===== src/rtl/usb_pkg.sv =====
// Shared USB definitions: PID codes, CRC5 constants, token geometry and the
// token decoder state encoding. Imported by the token encoder and decoder.
package usb_pkg;

  typedef enum logic [3:0] {
    PID_OUT   = 4'b0001,
    PID_IN    = 4'b1001,
    PID_SOF   = 4'b0101,
    PID_SETUP = 4'b1101,
    PID_DATA0 = 4'b0011,
    PID_DATA1 = 4'b1011,
    PID_ACK   = 4'b0010,
    PID_NAK   = 4'b1010
  } pid_t;

  localparam logic [4:0] CRC5_INIT     = 5'b11111;
  localparam logic [4:0] CRC5_RESIDUAL = 5'b01100;

  // Token geometry, expressed as running bit counts after each field.
  localparam logic [4:0] TOKEN_BITS = 5'd24;
  localparam logic [4:0] PID_BITS   = 5'd8;
  localparam logic [4:0] BODY_END   = 5'd19;

  typedef enum logic [2:0] {
    ST_IDLE,
    ST_PID,
    ST_BODY,
    ST_CRC,
    ST_WAIT_END
  } dec_state_t;

  // One serial step of the x^5+x^2+1 LFSR, data fed LSB-first.
  function automatic logic [4:0] crc5_step(input logic [4:0] crc, input logic din);
    logic fb;
    fb = din ^ crc[4];
    return {crc[3:0], 1'b0} ^ (fb ? 5'b00101 : 5'b00000);
  endfunction

  // True when the PID nibble is one of the four token types.
  function automatic logic is_token_pid(input logic [3:0] p);
    case (p)
      PID_OUT, PID_IN, PID_SOF, PID_SETUP: return 1'b1;
      default:                             return 1'b0;
    endcase
  endfunction

  // Full PID byte check: complement check nibble plus token type.
  function automatic logic pid_byte_ok(input logic [7:0] b);
    return (b[7:4] == ~b[3:0]) && is_token_pid(b[3:0]);
  endfunction

endpackage


===== src/rtl/usb_token_decoder_if.sv =====
// Bit-stream input and decoded-token result bundle of the USB token decoder.
// master = upstream bit-unstuffer / protocol side, slave = the decoder.
interface usb_token_decoder_if;
  logic        bitIn;
  logic        bitValid;
  logic        pktStart;
  logic        pktEnd;
  logic        tokValid;
  logic [3:0]  pid;
  logic [6:0]  addr;
  logic [3:0]  endp;
  logic [10:0] frameNum;
  logic        pidErr;
  logic        crcErr;
  logic        lenErr;

  modport master (
    output bitIn, bitValid, pktStart, pktEnd,
    input  tokValid, pid, addr, endp, frameNum, pidErr, crcErr, lenErr
  );

  modport slave (
    input  bitIn, bitValid, pktStart, pktEnd,
    output tokValid, pid, addr, endp, frameNum, pidErr, crcErr, lenErr
  );
endinterface


===== src/rtl/crc5_serial.sv =====
// Serial USB CRC5 (x^5+x^2+1). init has priority over en; crc_next exposes
// the value the register will take so callers can judge the residual in the
// same cycle the last bit arrives.
module crc5_serial
  import usb_pkg::*;
(
  input  logic       clk,
  input  logic       rst,
  input  logic       init,
  input  logic       en,
  input  logic       din,
  output logic [4:0] crc,
  output logic [4:0] crc_next
);

  // Next LFSR value: reload, shift one bit, or hold.
  always_comb begin
    crc_next = crc;
    if (init) begin
      crc_next = CRC5_INIT;
    end else if (en) begin
      crc_next = crc5_step(crc, din);
    end
  end

  // LFSR register, seeded with the init pattern on reset.
  always_ff @(posedge clk) begin
    if (rst) begin
      crc <= CRC5_INIT;
    end else begin
      crc <= crc_next;
    end
  end

endmodule


===== src/rtl/usb_token_decoder.sv =====
// USB token decoder: takes an unstuffed LSB-first token bit stream, checks
// PID, length and CRC5, and presents the decoded fields with a one-cycle
// tokValid strobe on the edge after pktEnd.
module usb_token_decoder
  import usb_pkg::*;
(
  input  logic                clk,
  input  logic                rst,
  usb_token_decoder_if.slave  bus
);

  dec_state_t  state_q, state_n;
  logic [4:0]  cnt_q, cnt_n;
  logic [23:0] cap_q, cap_n;
  logic        crc_init, crc_en;
  logic [4:0]  crc_q, crc_n;
  logic        end_evt;

  logic        tok_valid_q;
  logic [3:0]  pid_q;
  logic [6:0]  addr_q;
  logic [3:0]  endp_q;
  logic        pid_err_q, crc_err_q, len_err_q;

  crc5_serial u_crc (
    .clk      (clk),
    .rst      (rst),
    .init     (crc_init),
    .en       (crc_en),
    .din      (bus.bitIn),
    .crc      (crc_q),
    .crc_next (crc_n)
  );

  // Consume this cycle's bit (if any), then decide whether pktEnd closes a packet.
  always_comb begin
    // NOTE: every signal written here gets a default first, so no latch is inferred.
    state_n  = state_q;
    cnt_n    = cnt_q;
    cap_n    = cap_q;
    crc_init = 1'b0;
    crc_en   = 1'b0;

    if (bus.bitValid) begin
      if (bus.pktStart) begin
        // A start always restarts, aborting any packet in flight.
        state_n  = ST_PID;
        cnt_n    = 5'd1;
        cap_n    = {23'b0, bus.bitIn};
        crc_init = 1'b1;
      end else if (state_q != ST_IDLE) begin
        cnt_n = (cnt_q == 5'd31) ? cnt_q : cnt_q + 5'd1;
        // Bits past the 24th are counted only; cnt_q >= 24 matches no slot.
        for (int i = 0; i < int'(TOKEN_BITS); i++) begin
          if (cnt_q == 5'(i)) cap_n[i] = bus.bitIn;
        end
        crc_en = (state_q == ST_BODY) || (state_q == ST_CRC);
        case (state_q)
          ST_PID:  if (cnt_n == PID_BITS)   state_n = ST_BODY;
          ST_BODY: if (cnt_n == BODY_END)   state_n = ST_CRC;
          ST_CRC:  if (cnt_n == TOKEN_BITS) state_n = ST_WAIT_END;
          default: ;
        endcase
      end
    end

    end_evt = bus.pktEnd && (state_n != ST_IDLE);
  end

  // Sequencer state plus registered result fields, loaded only on end of packet.
  always_ff @(posedge clk) begin
    if (rst) begin
      state_q     <= ST_IDLE;
      cnt_q       <= 5'd0;
      // NOTE: the capture register is cleared on reset too; unreceived fields must read 0.
      cap_q       <= 24'd0;
      tok_valid_q <= 1'b0;
      pid_q       <= 4'd0;
      addr_q      <= 7'd0;
      endp_q      <= 4'd0;
      pid_err_q   <= 1'b0;
      crc_err_q   <= 1'b0;
      len_err_q   <= 1'b0;
    end else begin
      // NOTE: non-blocking assignments so every register updates from pre-edge values.
      state_q     <= end_evt ? ST_IDLE : state_n;
      cnt_q       <= cnt_n;
      cap_q       <= cap_n;
      tok_valid_q <= end_evt;
      if (end_evt) begin
        pid_q     <= cap_n[3:0];
        addr_q    <= cap_n[14:8];
        endp_q    <= cap_n[18:15];
        pid_err_q <= !pid_byte_ok(cap_n[7:0]);
        crc_err_q <= (crc_n != CRC5_RESIDUAL);
        len_err_q <= (cnt_n != TOKEN_BITS);
      end
    end
  end

  assign bus.tokValid = tok_valid_q;
  assign bus.pid      = pid_q;
  assign bus.addr     = addr_q;
  assign bus.endp     = endp_q;
  assign bus.frameNum = {endp_q, addr_q};
  assign bus.pidErr   = pid_err_q;
  assign bus.crcErr   = crc_err_q;
  assign bus.lenErr   = len_err_q;

endmodule


===== src/flat_wrapper.sv =====
// flat-port wrapper written by rule: the top's interface ports become plain ports
module usb_token_decoder_flat import usb_pkg::*;
  (clk, rst, bus_bitIn, bus_bitValid, bus_pktStart, bus_pktEnd, bus_tokValid, bus_pid, bus_addr, bus_endp, bus_frameNum, bus_pidErr, bus_crcErr, bus_lenErr);
  usb_token_decoder_if bus_i ();
  input  logic clk;
  input  logic rst;
  input wire logic [$bits(bus_i.bitIn)-1:0] bus_bitIn;
  input wire logic [$bits(bus_i.bitValid)-1:0] bus_bitValid;
  input wire logic [$bits(bus_i.pktStart)-1:0] bus_pktStart;
  input wire logic [$bits(bus_i.pktEnd)-1:0] bus_pktEnd;
  output wire logic [$bits(bus_i.tokValid)-1:0] bus_tokValid;
  output wire logic [$bits(bus_i.pid)-1:0] bus_pid;
  output wire logic [$bits(bus_i.addr)-1:0] bus_addr;
  output wire logic [$bits(bus_i.endp)-1:0] bus_endp;
  output wire logic [$bits(bus_i.frameNum)-1:0] bus_frameNum;
  output wire logic [$bits(bus_i.pidErr)-1:0] bus_pidErr;
  output wire logic [$bits(bus_i.crcErr)-1:0] bus_crcErr;
  output wire logic [$bits(bus_i.lenErr)-1:0] bus_lenErr;
  assign bus_i.bitIn = bus_bitIn;
  assign bus_i.bitValid = bus_bitValid;
  assign bus_i.pktStart = bus_pktStart;
  assign bus_i.pktEnd = bus_pktEnd;
  assign bus_tokValid = bus_i.tokValid;
  assign bus_pid = bus_i.pid;
  assign bus_addr = bus_i.addr;
  assign bus_endp = bus_i.endp;
  assign bus_frameNum = bus_i.frameNum;
  assign bus_pidErr = bus_i.pidErr;
  assign bus_crcErr = bus_i.crcErr;
  assign bus_lenErr = bus_i.lenErr;
  usb_token_decoder u_core (.clk(clk), .rst(rst), .bus(bus_i));
endmodule

===== config.mk =====
export PLATFORM = ihp-sg13g2
export DESIGN_NAME = usb_token_decoder_flat
export DESIGN_NICKNAME = d
export VERILOG_FILES = /design/src/rtl/usb_pkg.sv /design/src/rtl/usb_token_decoder_if.sv /design/src/rtl/crc5_serial.sv /design/src/rtl/usb_token_decoder.sv /design/src/flat_wrapper.sv
export SDC_FILE = /design/constraint.sdc
export NUM_CORES = 1
export LEC_CHECK = 0
export BUFFER_PORTS_ARGS = -buffer_cell sg13g2_buf_2
export CORE_MARGIN = 18
export CORE_UTILIZATION = 40
export DETAILED_ROUTE_END_ITERATION = 7
export PLACE_DENSITY = 0.61
export SLEW_MARGIN = 15
export SYNTH_ARGS = -nofsm -noshare
export SYNTH_HDL_FRONTEND = slang
export SYNTH_SLANG_ARGS = --single-unit

===== constraint.sdc =====
create_clock -name clk -period 1.15 [get_ports clk]
set_input_delay 0 -clock clk [delete_from_list [all_inputs] [get_ports clk]]
set_output_delay 0 -clock clk [all_outputs]
set_load 0.1 [all_outputs]

==> metrics, run 1 <==
Clock Skew approximately 0.0096 ns; maxcap violations 0; dominant cells by area after synthesis dfrbpq_1 (45%), nor2_1 (7.6%), mux2_1 (5.9%); mux cell area share after synthesis about 7%; XOR/XNOR share of the synthesized area approximately 1.6%; number of diodes 0; worst skew pair latency 0.24 ns; Critical Path AT between 1 and 1.5 ns; Finished Layout Cells between 500 and 600; Commonest cells post-synth nor2_1 (58), dfrbpq_1 (51), nor3_1 (26), mux2_1 (18), nand2_1 (18); area leader, netlist dfrbpq_1; pins over their fanout limit 0; maximum vdd drop between 6000 and 7000 µV; CP Launch Type flip-flop; CTS tree built; number of placed instances, taps included 502; Final Net Count ~550; Simple-Gate Fraction of Synth Area 28.5%; crit path capture type flip-flop; placed instance area approximately 6700 µm²; RSZ-0062 raised after global routing yes; global route total overflow 0; sequential element share of the synthesized area a little under half; Finish-stage setup viols 29; Die W 154 µm; failing checks negative setup slack; routed wire length approximately 12000 µm; Mapped Avg Cell Area ~16 µm²; starting density of the core around two fifths; 1st-pass router iterations 4; Final Hold Fails 0; Slew @ Worst Pin around 0.28 ns; Global Route Usage Sum 6.75%; hold depth 5; RePlAce Congestion approximately 0.48; Worst Hold Launch bus_bitIn; Core ar. around 13000 µm²; DR DRC count 0; fin. max-slew vios 0; Vias/cell 5.32; Filler Cell Count 720; Port Buffers 35; share of cells above drive strength 1 approximately a third; synthesis warning total 1; pin count of the biggest net entering global routing 9; wl on Metal2 approximately 6000 µm; minimum clock period roughly 1.3 ns; DR WL/cell between 20 and 25 µm; compound-gate portion of the synthesized area about 8.6%; Tcrit/Tclk final 116%; top-area cell type share of the netlist area 45.0%; Worst slew margin about nine tenths; reg2reg start u_core.cnt_q[1]; top routing layer in use Metal4; largest family of logic cells by synthesized area simple AND/OR/NAND/NOR gates; Ports 36; Mapped Area around 5600 µm²; num rows 30; Critical Path RT roughly 1.3 ns; Die Area 23700 µm²; worst hold slack 0.166 ns; Crit Path Category reg2reg; htree depth 3; Tapcells 0; run status finished with violations; #FFs+latches synth just over 50; number of global-route vias before repair 3025; most numerous cell in the Yosys netlist nor2_1; final instance area approximately 7700 µm²; Fmax roughly 750 MHz; Die Ht about 150 µm; Main synth FF type dfrbpq_1; Pwr Total 0.00361 W; CTS root buffer buf_4; setup ws final -0.182 ns; first-pass GRT wire length around 19000 µm; clock-pin slew on the worst setup and hold paths 0.06 ns; DR iter-0 viols ~190; Syn Inst Count 348; Area Overhead vs Synth 39.3%; Detail Route Metal4 WL around 540 µm; clock buffer depth 2; dpl hpwl ~8700 µm; vias between 2000 and 3000; wire length on Metal3 approximately 5100 µm; Worst Reg-to-Reg Cells 7; number of distinct library cells after synthesis 39; initial antenna violation count 0; PD cells ~470 nW/µm²; Worst Setup SP u_core.cnt_q[1]; CP Max Fanout 7; Num CTS Buffers 9; leakage power total about 400 nW; worst min-delay path category in2reg; clk sink count 51; Antenna Violating Nets Remaining 0
## sequential cells by signal (all words and copies together) (netlist names)
name / count
u_core.bus.lenErr: 1
u_core.u_crc.crc: 5
u_core.cap_q: 19
u_core.state_q: 3
u_core.bus.crcErr: 1
u_core.bus.tokValid: 1
u_core.bus.pid: 4
u_core.bus.addr: 7
u_core.cnt_q: 5
u_core.bus.pidErr: 1
u_core.bus.endp: 4
## path summary, 6_finish.rpt
check             slack (ns)             endpoint
hold / removal          0.17  u_core.u_crc.crc[0]
hold reg to reg         0.30    u_core.bus.lenErr
setup reg to reg       -0.18    u_core.bus.pidErr
setup / recovery       -0.18    u_core.bus.pidErr
## placed cells by master (no fill, tap or decap), types with 4 or more instances in the layout
master    count
buf_1        83
buf_2        57
tiehi        51
dfrbpq_1     43
nor2_1       35
nor2_2       25
inv_1        19
nor3_2       19
buf_8        19
mux2_1       18
nor2b_1      15
buf_4        15
nand2_1      13
nor4_2       12
a22oi_1      11
o21ai_1      10
a221oi_1      9
nor3_1        9
nand3_1       8
dfrbpq_2      8
a21oi_1       7
nand4_1       6
nand2b_1      5
nand2_2       5
and2_1        4
nand3b_1      4
## cell type report
type	count	area (µm²)	share of cell area, %
clock buffer	11	145	1.88
clock inverter	5	27.2	0.352
inverter	16	94.3	1.22
multi-input combinational	247	2910	37.6
sequential	51	2510	32.5
tie	51	370	4.79
timing repair buffer	165	1670	21.6
## metal layers
metal / GRT usage (%) / up-vias
Metal1: - / 1568
Metal5: 0 / -
Metal3: 10.7 / 87
Metal2: 16.9 / 1248
Metal4: 0.0582 / 0
## worst max-delay path, stage by stage (launching register included)
cell      delay, ns
dfrbpq_2       0.26
buf_2          0.11
and2_2         0.11
nand4_1        0.14
a221oi_1       0.23
xnor2_1        0.12
nor4_2         0.15
a221oi_1       0.09
## stage by stage
step	utilization [%]	setup WS, ns	TNS, ns
3_5_place_dp	50.6	-0.165	-2.43
6_report	58.2	-0.182	-3.28
3_3_place_gp	50.6	-0.164	-2.44
2_1_floorplan	-	-0.0319	-0.0330
4_1_cts	55.6	-0.143	-2.13
5_1_grt	58.2	-0.286	-5.40
## kinds of logic (layout without fill, tap and decap cells)
kind of cell    Yosys count  after routing
other cells               1             51
buf+inv                  49            197
mux                      21             21
xor+xnor                  6              6
simple gates            177            177
compound gates           43             43
flops                    51             51
## where the power goes
group / internal, W / switching (W)
registers: 0.00240 / 0.0000141
clock network: 0.000322 / 0.000426
logic: 0.000148 / 0.000300
## what timing repair did
action                     4_1_cts  5_1_grt
hold buffers                     2        0
hold endpoints to repair         5        0
setup endpoints to repair       31       37
setup buffers                   17       20
gates resized for setup         60       49
pin swaps                       22       17
cloned                           0        0
(Power assumes the default switching activity.)
==> run 2, diff against run 1 <==
--- a/config.mk
+++ b/config.mk
@@ -12,2 +12,3 @@
 export PLACE_DENSITY = 0.61
+export RECOVER_POWER = 25
 export SLEW_MARGIN = 15
--- a/constraint.sdc
+++ b/constraint.sdc
@@ -3,2 +3,2 @@
 set_output_delay 0 -clock clk [all_outputs]
-set_load 0.1 [all_outputs]
+set_load 0.01 [all_outputs]
==> run 2 against run 1 <==
The flow still finishes with violations (negative setup slack). Utilization decreased by 0.15 points. Cell count unchanged. Sequential power about the same. Clock skew about the same. Via count decreased by 0.24%. Maximum frequency decreased by 0.12%. Largest cell class unchanged.
==> metrics, run 2 (same netlist as run 1, synthesis figures left out) <==
most frequent cells in the layout buf_1 (94), tiehi (51), buf_2 (46), dfrbpq_1 (43), nor2_1 (35) (was buf_1 (83), buf_2 (57), tiehi (51), dfrbpq_1 (43), nor2_1 (35)); worst hold slack 0.166 ns (about the same); pins over their fanout limit 0 (unchanged); reg2reg end u_core.bus.pidErr (unchanged); CP max stage delay 0.26 ns (about the same); Antenna Violating Nets Remaining 0 (unchanged); failing checks negative setup slack (unchanged); DR iter-0 viols 186 (was 189); clock-pin slew on the worst setup and hold paths 0.06 ns (about the same); Worst slew margin 89.0% (about the same); minimum clock period 1.33 ns (about the same); number of global-route vias before repair 3025 (unchanged); CP Max Fanout 7 (unchanged); RSZ-0062 raised after global routing yes (unchanged); clock buffer depth 2 (unchanged); Fmax 750 MHz (was 751 MHz); Detail Route Metal4 WL 385 µm (was 536 µm); Clock Skew 0.00971 ns (was 0.00964 ns); maxcap violations 0 (unchanged); RePlAce Congestion 0.483 (unchanged); crit-path leading delay family simple AND/OR/NAND/NOR gates (unchanged); routed wire length 11800 µm (about the same); CTS root buffer buf_4 (unchanged); Die Area 23700 µm² (unchanged); reg2reg start u_core.cnt_q[1] (unchanged); crit-path cells buf_2 -> and2_2 -> nand4_1 -> a221oi_1 -> xnor2_1 -> nor4_2 -> a221oi_1 (unchanged); vias 2896 (was 2903); Worst path slowest cell dfrbpq_2 (unchanged); worst min-delay path category in2reg (unchanged); hold depth 5 (unchanged); PD cells 451 nW/µm² (was 467 nW/µm²); worst skew pair latency 0.24 ns (about the same); 1st-pass router iterations 4 (unchanged); Worst Path Buf+Inv 1 (unchanged); Critical Path RT 1.27 ns (about the same); leakage power total 393 nW (was 394 nW); num rows 30 (unchanged); Slew @ Worst Pin 0.276 ns (about the same); Finish-stage setup viols 29 (unchanged); fin. max-slew vios 0 (unchanged); crit path capture type flip-flop (unchanged); Critical Path AT 1.45 ns (about the same); Tcrit/Tclk final 116% (about the same); wire length on Metal3 5090 µm (was 5080 µm); htree depth 3 (unchanged); Port Buffers 35 (unchanged); DR WL/cell 21.6 µm (about the same); most common cell after layout, fill and taps aside buf_1 (unchanged); max reg flops 19 (unchanged); starting density of the core 41.8% (unchanged); Worst Setup SP u_core.cnt_q[1] (unchanged); pin count of the biggest net entering global routing 9 (unchanged); Ports 36 (unchanged); wl on Metal2 6330 µm (was 6170 µm); Hold Path Sink u_core.u_crc.crc[0] (unchanged); CP Launch Type flip-flop (unchanged); post-place setup slack -0.165 ns (unchanged); Die Ht 154 µm (unchanged); maximum vdd drop 6320 µV (was 6290 µV); DR DRC count 0 (unchanged); Global Route Usage Sum 6.75% (unchanged); Core ar. 13300 µm² (unchanged); number of diodes 0 (unchanged); share of cells above drive strength 1 31.1% (was 33.2%); run status finished with violations (unchanged); Tapcells 0 (unchanged); setup ws final -0.183 ns (was -0.182 ns); CTS tree built (unchanged); Top reg by flops u_core.cap_q (unchanged); initial antenna violation count 0 (unchanged); global route total overflow 0 (unchanged); Worst Hold Launch bus_bitIn (unchanged); Final Net Count 547 (unchanged); first-pass GRT wire length 18600 µm (unchanged); Final Hold Fails 0 (unchanged); Area Overhead vs Synth 39.0% (was 39.3%); clk sink count 51 (unchanged); Pwr Total 0.00348 W (was 0.00361 W); Vias/cell 5.30 (was 5.32); Num CTS Buffers 9 (unchanged); r2r setup slk -0.18 ns (about the same); Crit Path Category reg2reg (unchanged); Worst Reg-to-Reg Cells 7 (unchanged); dpl hpwl 8680 µm (unchanged); Die W 154 µm (unchanged); most frequent CP cell a221oi_1 (unchanged)
## run 2: changes by cell type in the layout (fill, tap and decap cells not counted)
cell / before / now
buf_1: 83 / 94
buf_2: 57 / 46
## run 2: worst max-delay path by stage
stage / end / slack, ns / depth (start not counted)
6_report: u_core.bus.pidErr / -0.18 / 7
5_1_grt: u_core.bus.pidErr / -0.29 / 7
4_1_cts: u_core.bus.pidErr / -0.14 / 7
3_5_place_dp: u_core.bus.endp[2] / -0.16 / 8
3_3_place_gp: u_core.bus.pidErr / -0.16 / 7
2_1_floorplan: u_core.bus.pidErr / -0.03 / 7
## run 2: layout make-up
class	count	area, µm²
multi-input cells	247	2910
repair buffers	165	1650
flip-flops and latches	51	2510
fillers	727	5570
tie cells	51	370
clock inverters	5	27.2
clock buffers	11	145
inverters	16	94.3
## run 2: routing by layer
| layer | track usage, % | up-vias | share of wire [%] |
|---|---|---|---|
| Metal4 | 0.0582 | 0 | 3.3 |
| Metal3 | 10.7 | 69 | 43 |
| Metal2 | 16.9 | 1259 | 54 |
| Metal1 | - | 1568 | - |
| Metal5 | 0 | - | 0 |
## run 2: report_power, final
| group | internal, W | switching (W) | total [W] |
|---|---|---|---|
| Sequential | 0.00240 | 0.0000139 | 0.00242 |
| Combinational | 0.000144 | 0.000174 | 0.000318 |
| Clock | 0.000322 | 0.000425 | 0.000747 |
| Total | 0.00287 | 0.000613 | 0.00348 |
## run 2: per-stage QoR
| stage | setup TNS [ns] | area [µm²] | utilization (%) | cells |
|---|---|---|---|---|
| 2_1_floorplan | -0.0295 | 5950 | - | 398 |
| 6_report | -3.32 | 7710 | 58.1 | 546 |
| 5_1_grt | -5.40 | 7710 | 58.1 | 546 |
| 4_1_cts | -2.13 | 7390 | 55.6 | 535 |
| 3_5_place_dp | -2.43 | 6720 | 50.6 | 502 |
| 3_3_place_gp | -2.44 | 6720 | 50.6 | 502 |
## run 2: what timing repair did
action / CTS / global route
cloned: 0 / 0
endpoints found under the hold margin: 5 / 0
pin swaps: 22 / 17
setup endpoints to repair: 31 / 37
setup buffers: 17 / 20
gates resized for setup: 60 / 49
hold buffers: 2 / 0
## run 2: worst register-to-register path, stage delays in order, from the launching register on
cell and delay [ns]:
dfrbpq_2 0.26, buf_2 0.11, and2_2 0.11, nand4_1 0.14, a221oi_1 0.23, xnor2_1 0.12
nor4_2 0.15, a221oi_1 0.09
==> run 3, diff against run 2 <==
Settings changed: CORE_MARGIN 18 to unset, PLACE_DENSITY 0.61 to 0.62.
==> run 3 against run 2 <==
The flow still finishes with violations (negative setup slack). Utilization is 0.81 points lower. Setup slack worse by 0.0052 ns. Combinational power is 8.8% lower. Die area is 1.3% lower. Wire length is 0.92% higher. Clock-buffer cell count is 1 lower. Critical path depth stayed put. Clock power is 4.0% lower. Global-route usage is 0.17 points higher.
==> metrics, run 3 (same netlist as run 1, synthesis figures left out) <==
run status finished with violations (unchanged); failing checks negative setup slack (unchanged); leakage power total 391 nW (was 393 nW); Finish-stage setup viols 32 (was 29); worst skew pair latency 0.24 ns (about the same); most frequent cells in the layout buf_1 (93), buf_2 (53), tiehi (51), dfrbpq_1 (43), nor2_1 (42) (was buf_1 (94), tiehi (51), buf_2 (46), dfrbpq_1 (43), nor2_1 (35)); initial antenna violation count 0 (unchanged); final instance area 7610 µm² (was 7710 µm²); Die W 153 µm (was 154 µm); wl on Metal2 6480 µm (was 6330 µm); wire length on Metal3 4970 µm (was 5090 µm); Tcrit/Tclk final 116% (about the same); crit path capture type flip-flop (unchanged); RSZ-0062 raised after global routing yes (unchanged); clk sink count 51 (unchanged); clock buffer depth 2 (unchanged); pin count of the biggest net entering global routing 9 (unchanged); DR DRC count 0 (unchanged); Crit Path Category reg2reg (unchanged); Port Buffers 35 (unchanged); Final Hold Fails 0 (unchanged); clock-pin slew on the worst setup and hold paths 0.05 ns (was 0.06 ns); most common cell after layout, fill and taps aside buf_1 (unchanged); htree depth 3 (unchanged); number of diodes 0 (unchanged); setup ws final -0.188 ns (was -0.183 ns); PD cells 450 nW/µm² (was 451 nW/µm²); fin. max-slew vios 0 (unchanged); global route total overflow 0 (unchanged); CP Launch Type flip-flop (unchanged); dpl hpwl 8880 µm (was 8680 µm); Die Ht 153 µm (was 154 µm); DR WL/cell 21.9 µm (was 21.6 µm); Filler Cell Count 760 (was 727); Final Net Count 547 (unchanged); worst min-delay path category in2reg (unchanged); minimum clock period 1.34 ns (was 1.33 ns); RePlAce Congestion 0.491 (was 0.483); share of cells above drive strength 1 29.0% (was 31.1%); Global Route Usage Sum 6.92% (was 6.75%); routed wire length 11900 µm (was 11800 µm); Vias/cell 5.45 (was 5.30); Core ar. 13300 µm² (unchanged); placed instance area 6720 µm² (about the same); CP Max Fanout 4 (was 7); worst hold slack 0.153 ns (was 0.166 ns); register area 2510 µm² (unchanged); maxcap violations 0 (unchanged); area occupied by multi-input gates 2870 µm² (was 2910 µm²); Fmax 747 MHz (was 750 MHz); starting density of the core 41.8% (unchanged); num rows 30 (unchanged); CTS tree built (unchanged); DR iter-0 viols 160 (was 186); Antenna Violating Nets Remaining 0 (unchanged); Ports 36 (unchanged); Critical Path RT 1.25 ns (was 1.27 ns); Tapcells 0 (unchanged); max reg flops 19 (unchanged); Area Overhead vs Synth 37.0% (was 39.0%); maximum vdd drop 6600 µV (was 6320 µV); Top reg by flops u_core.cap_q (unchanged); Slew @ Worst Pin 0.291 ns (was 0.276 ns); first-pass GRT wire length 18600 µm (about the same); Worst slew margin 88.4% (was 89.0%); Detail Route Metal4 WL 458 µm (was 385 µm); Die Area 23300 µm² (was 23700 µm²); Critical Path AT 1.44 ns (was 1.45 ns); number of global-route vias before repair 3027 (was 3025); Num CTS Buffers 9 (unchanged); Clock Skew 0.00695 ns (was 0.00971 ns); 1st-pass router iterations 4 (unchanged); pins over their fanout limit 0 (unchanged); vias 2970 (was 2896); CTS root buffer buf_4 (unchanged)
[run 3: cell types whose count changed in the layout (fill, tap and decap cells not counted), sizes merged]
cell | before | now
buf | 174 | 173
[run 3: repair_timing]
action	4_1_cts	5_1_grt
endpoints found under the hold margin	2	0
resized for setup	38	56
setup buffers	24	13
pin swaps	24	31
endpoints found under the setup margin	34	45
hold buffers	2	0
[run 3: final timing paths]
check,start,end,slack (ns),cells after the start
setup reg to reg,u_core.cnt_q[2],u_core.bus.pidErr,-0.19,7
hold reg to reg,u_core.bus.lenErr,u_core.bus.lenErr,0.32,2
setup / recovery,u_core.cnt_q[2],u_core.bus.pidErr,-0.19,7
hold / removal,bus_bitIn,u_core.bus.crcErr,0.15,4
[run 3: metrics by stage]
stage | TNS, ns | std cells | power (W) | util [%] | worst slack, ns
2_1_floorplan | -0.0295 | 398 | 0.00261 | - | -0.0295
3_3_place_gp | -2.22 | 501 | 0.00269 | 50.6 | -0.194
3_5_place_dp | -3.27 | 501 | 0.00269 | 50.6 | -0.244
4_1_cts | -2.79 | 541 | 0.00342 | 55.0 | -0.164
5_1_grt | -6.09 | 545 | 0.00355 | 57.3 | -0.277
6_report | -3.39 | 545 | 0.00343 | 57.3 | -0.188
[run 3: power by group]
| part | switching (W) | total, W | internal, W |
|---|---|---|---|
| Clock | 0.000405 | 0.000717 | 0.000312 |
| Sequential | 0.0000138 | 0.00242 | 0.00240 |
| Combinational | 0.000167 | 0.000290 | 0.000123 |
| Total | 0.000585 | 0.00343 | 0.00284 |
[run 3: layer usage]
| layer | global-route usage, % | vias up | share of wire, % |
|---|---|---|---|
| Metal5 | 0 | - | 0 |
| Metal4 | 0.137 | 0 | 3.8 |
| Metal3 | 10.3 | 81 | 42 |
| Metal2 | 18.2 | 1319 | 54 |
| Metal1 | - | 1570 | - |
[run 3: layout make-up]
| class | instances | share of cell area, % |
|---|---|---|
| clock buffer | 10 | 1.81 |
| multi-input combinational | 247 | 37.7 |
| clock inverter | 5 | 0.358 |
| timing repair buffer | 165 | 21.0 |
| inverter | 16 | 1.19 |
| tie | 51 | 4.87 |
| sequential | 51 | 33.0 |
[run 3: critical path, cell delays in order, from the launching register on]
cell and delay [ns]:
dfrbpq_2 0.23, buf_8 0.09, nor2b_2 0.13, nand4_1 0.15
a221oi_1 0.24, xnor2_1 0.17, nor4_2 0.06, a221oi_1 0.12
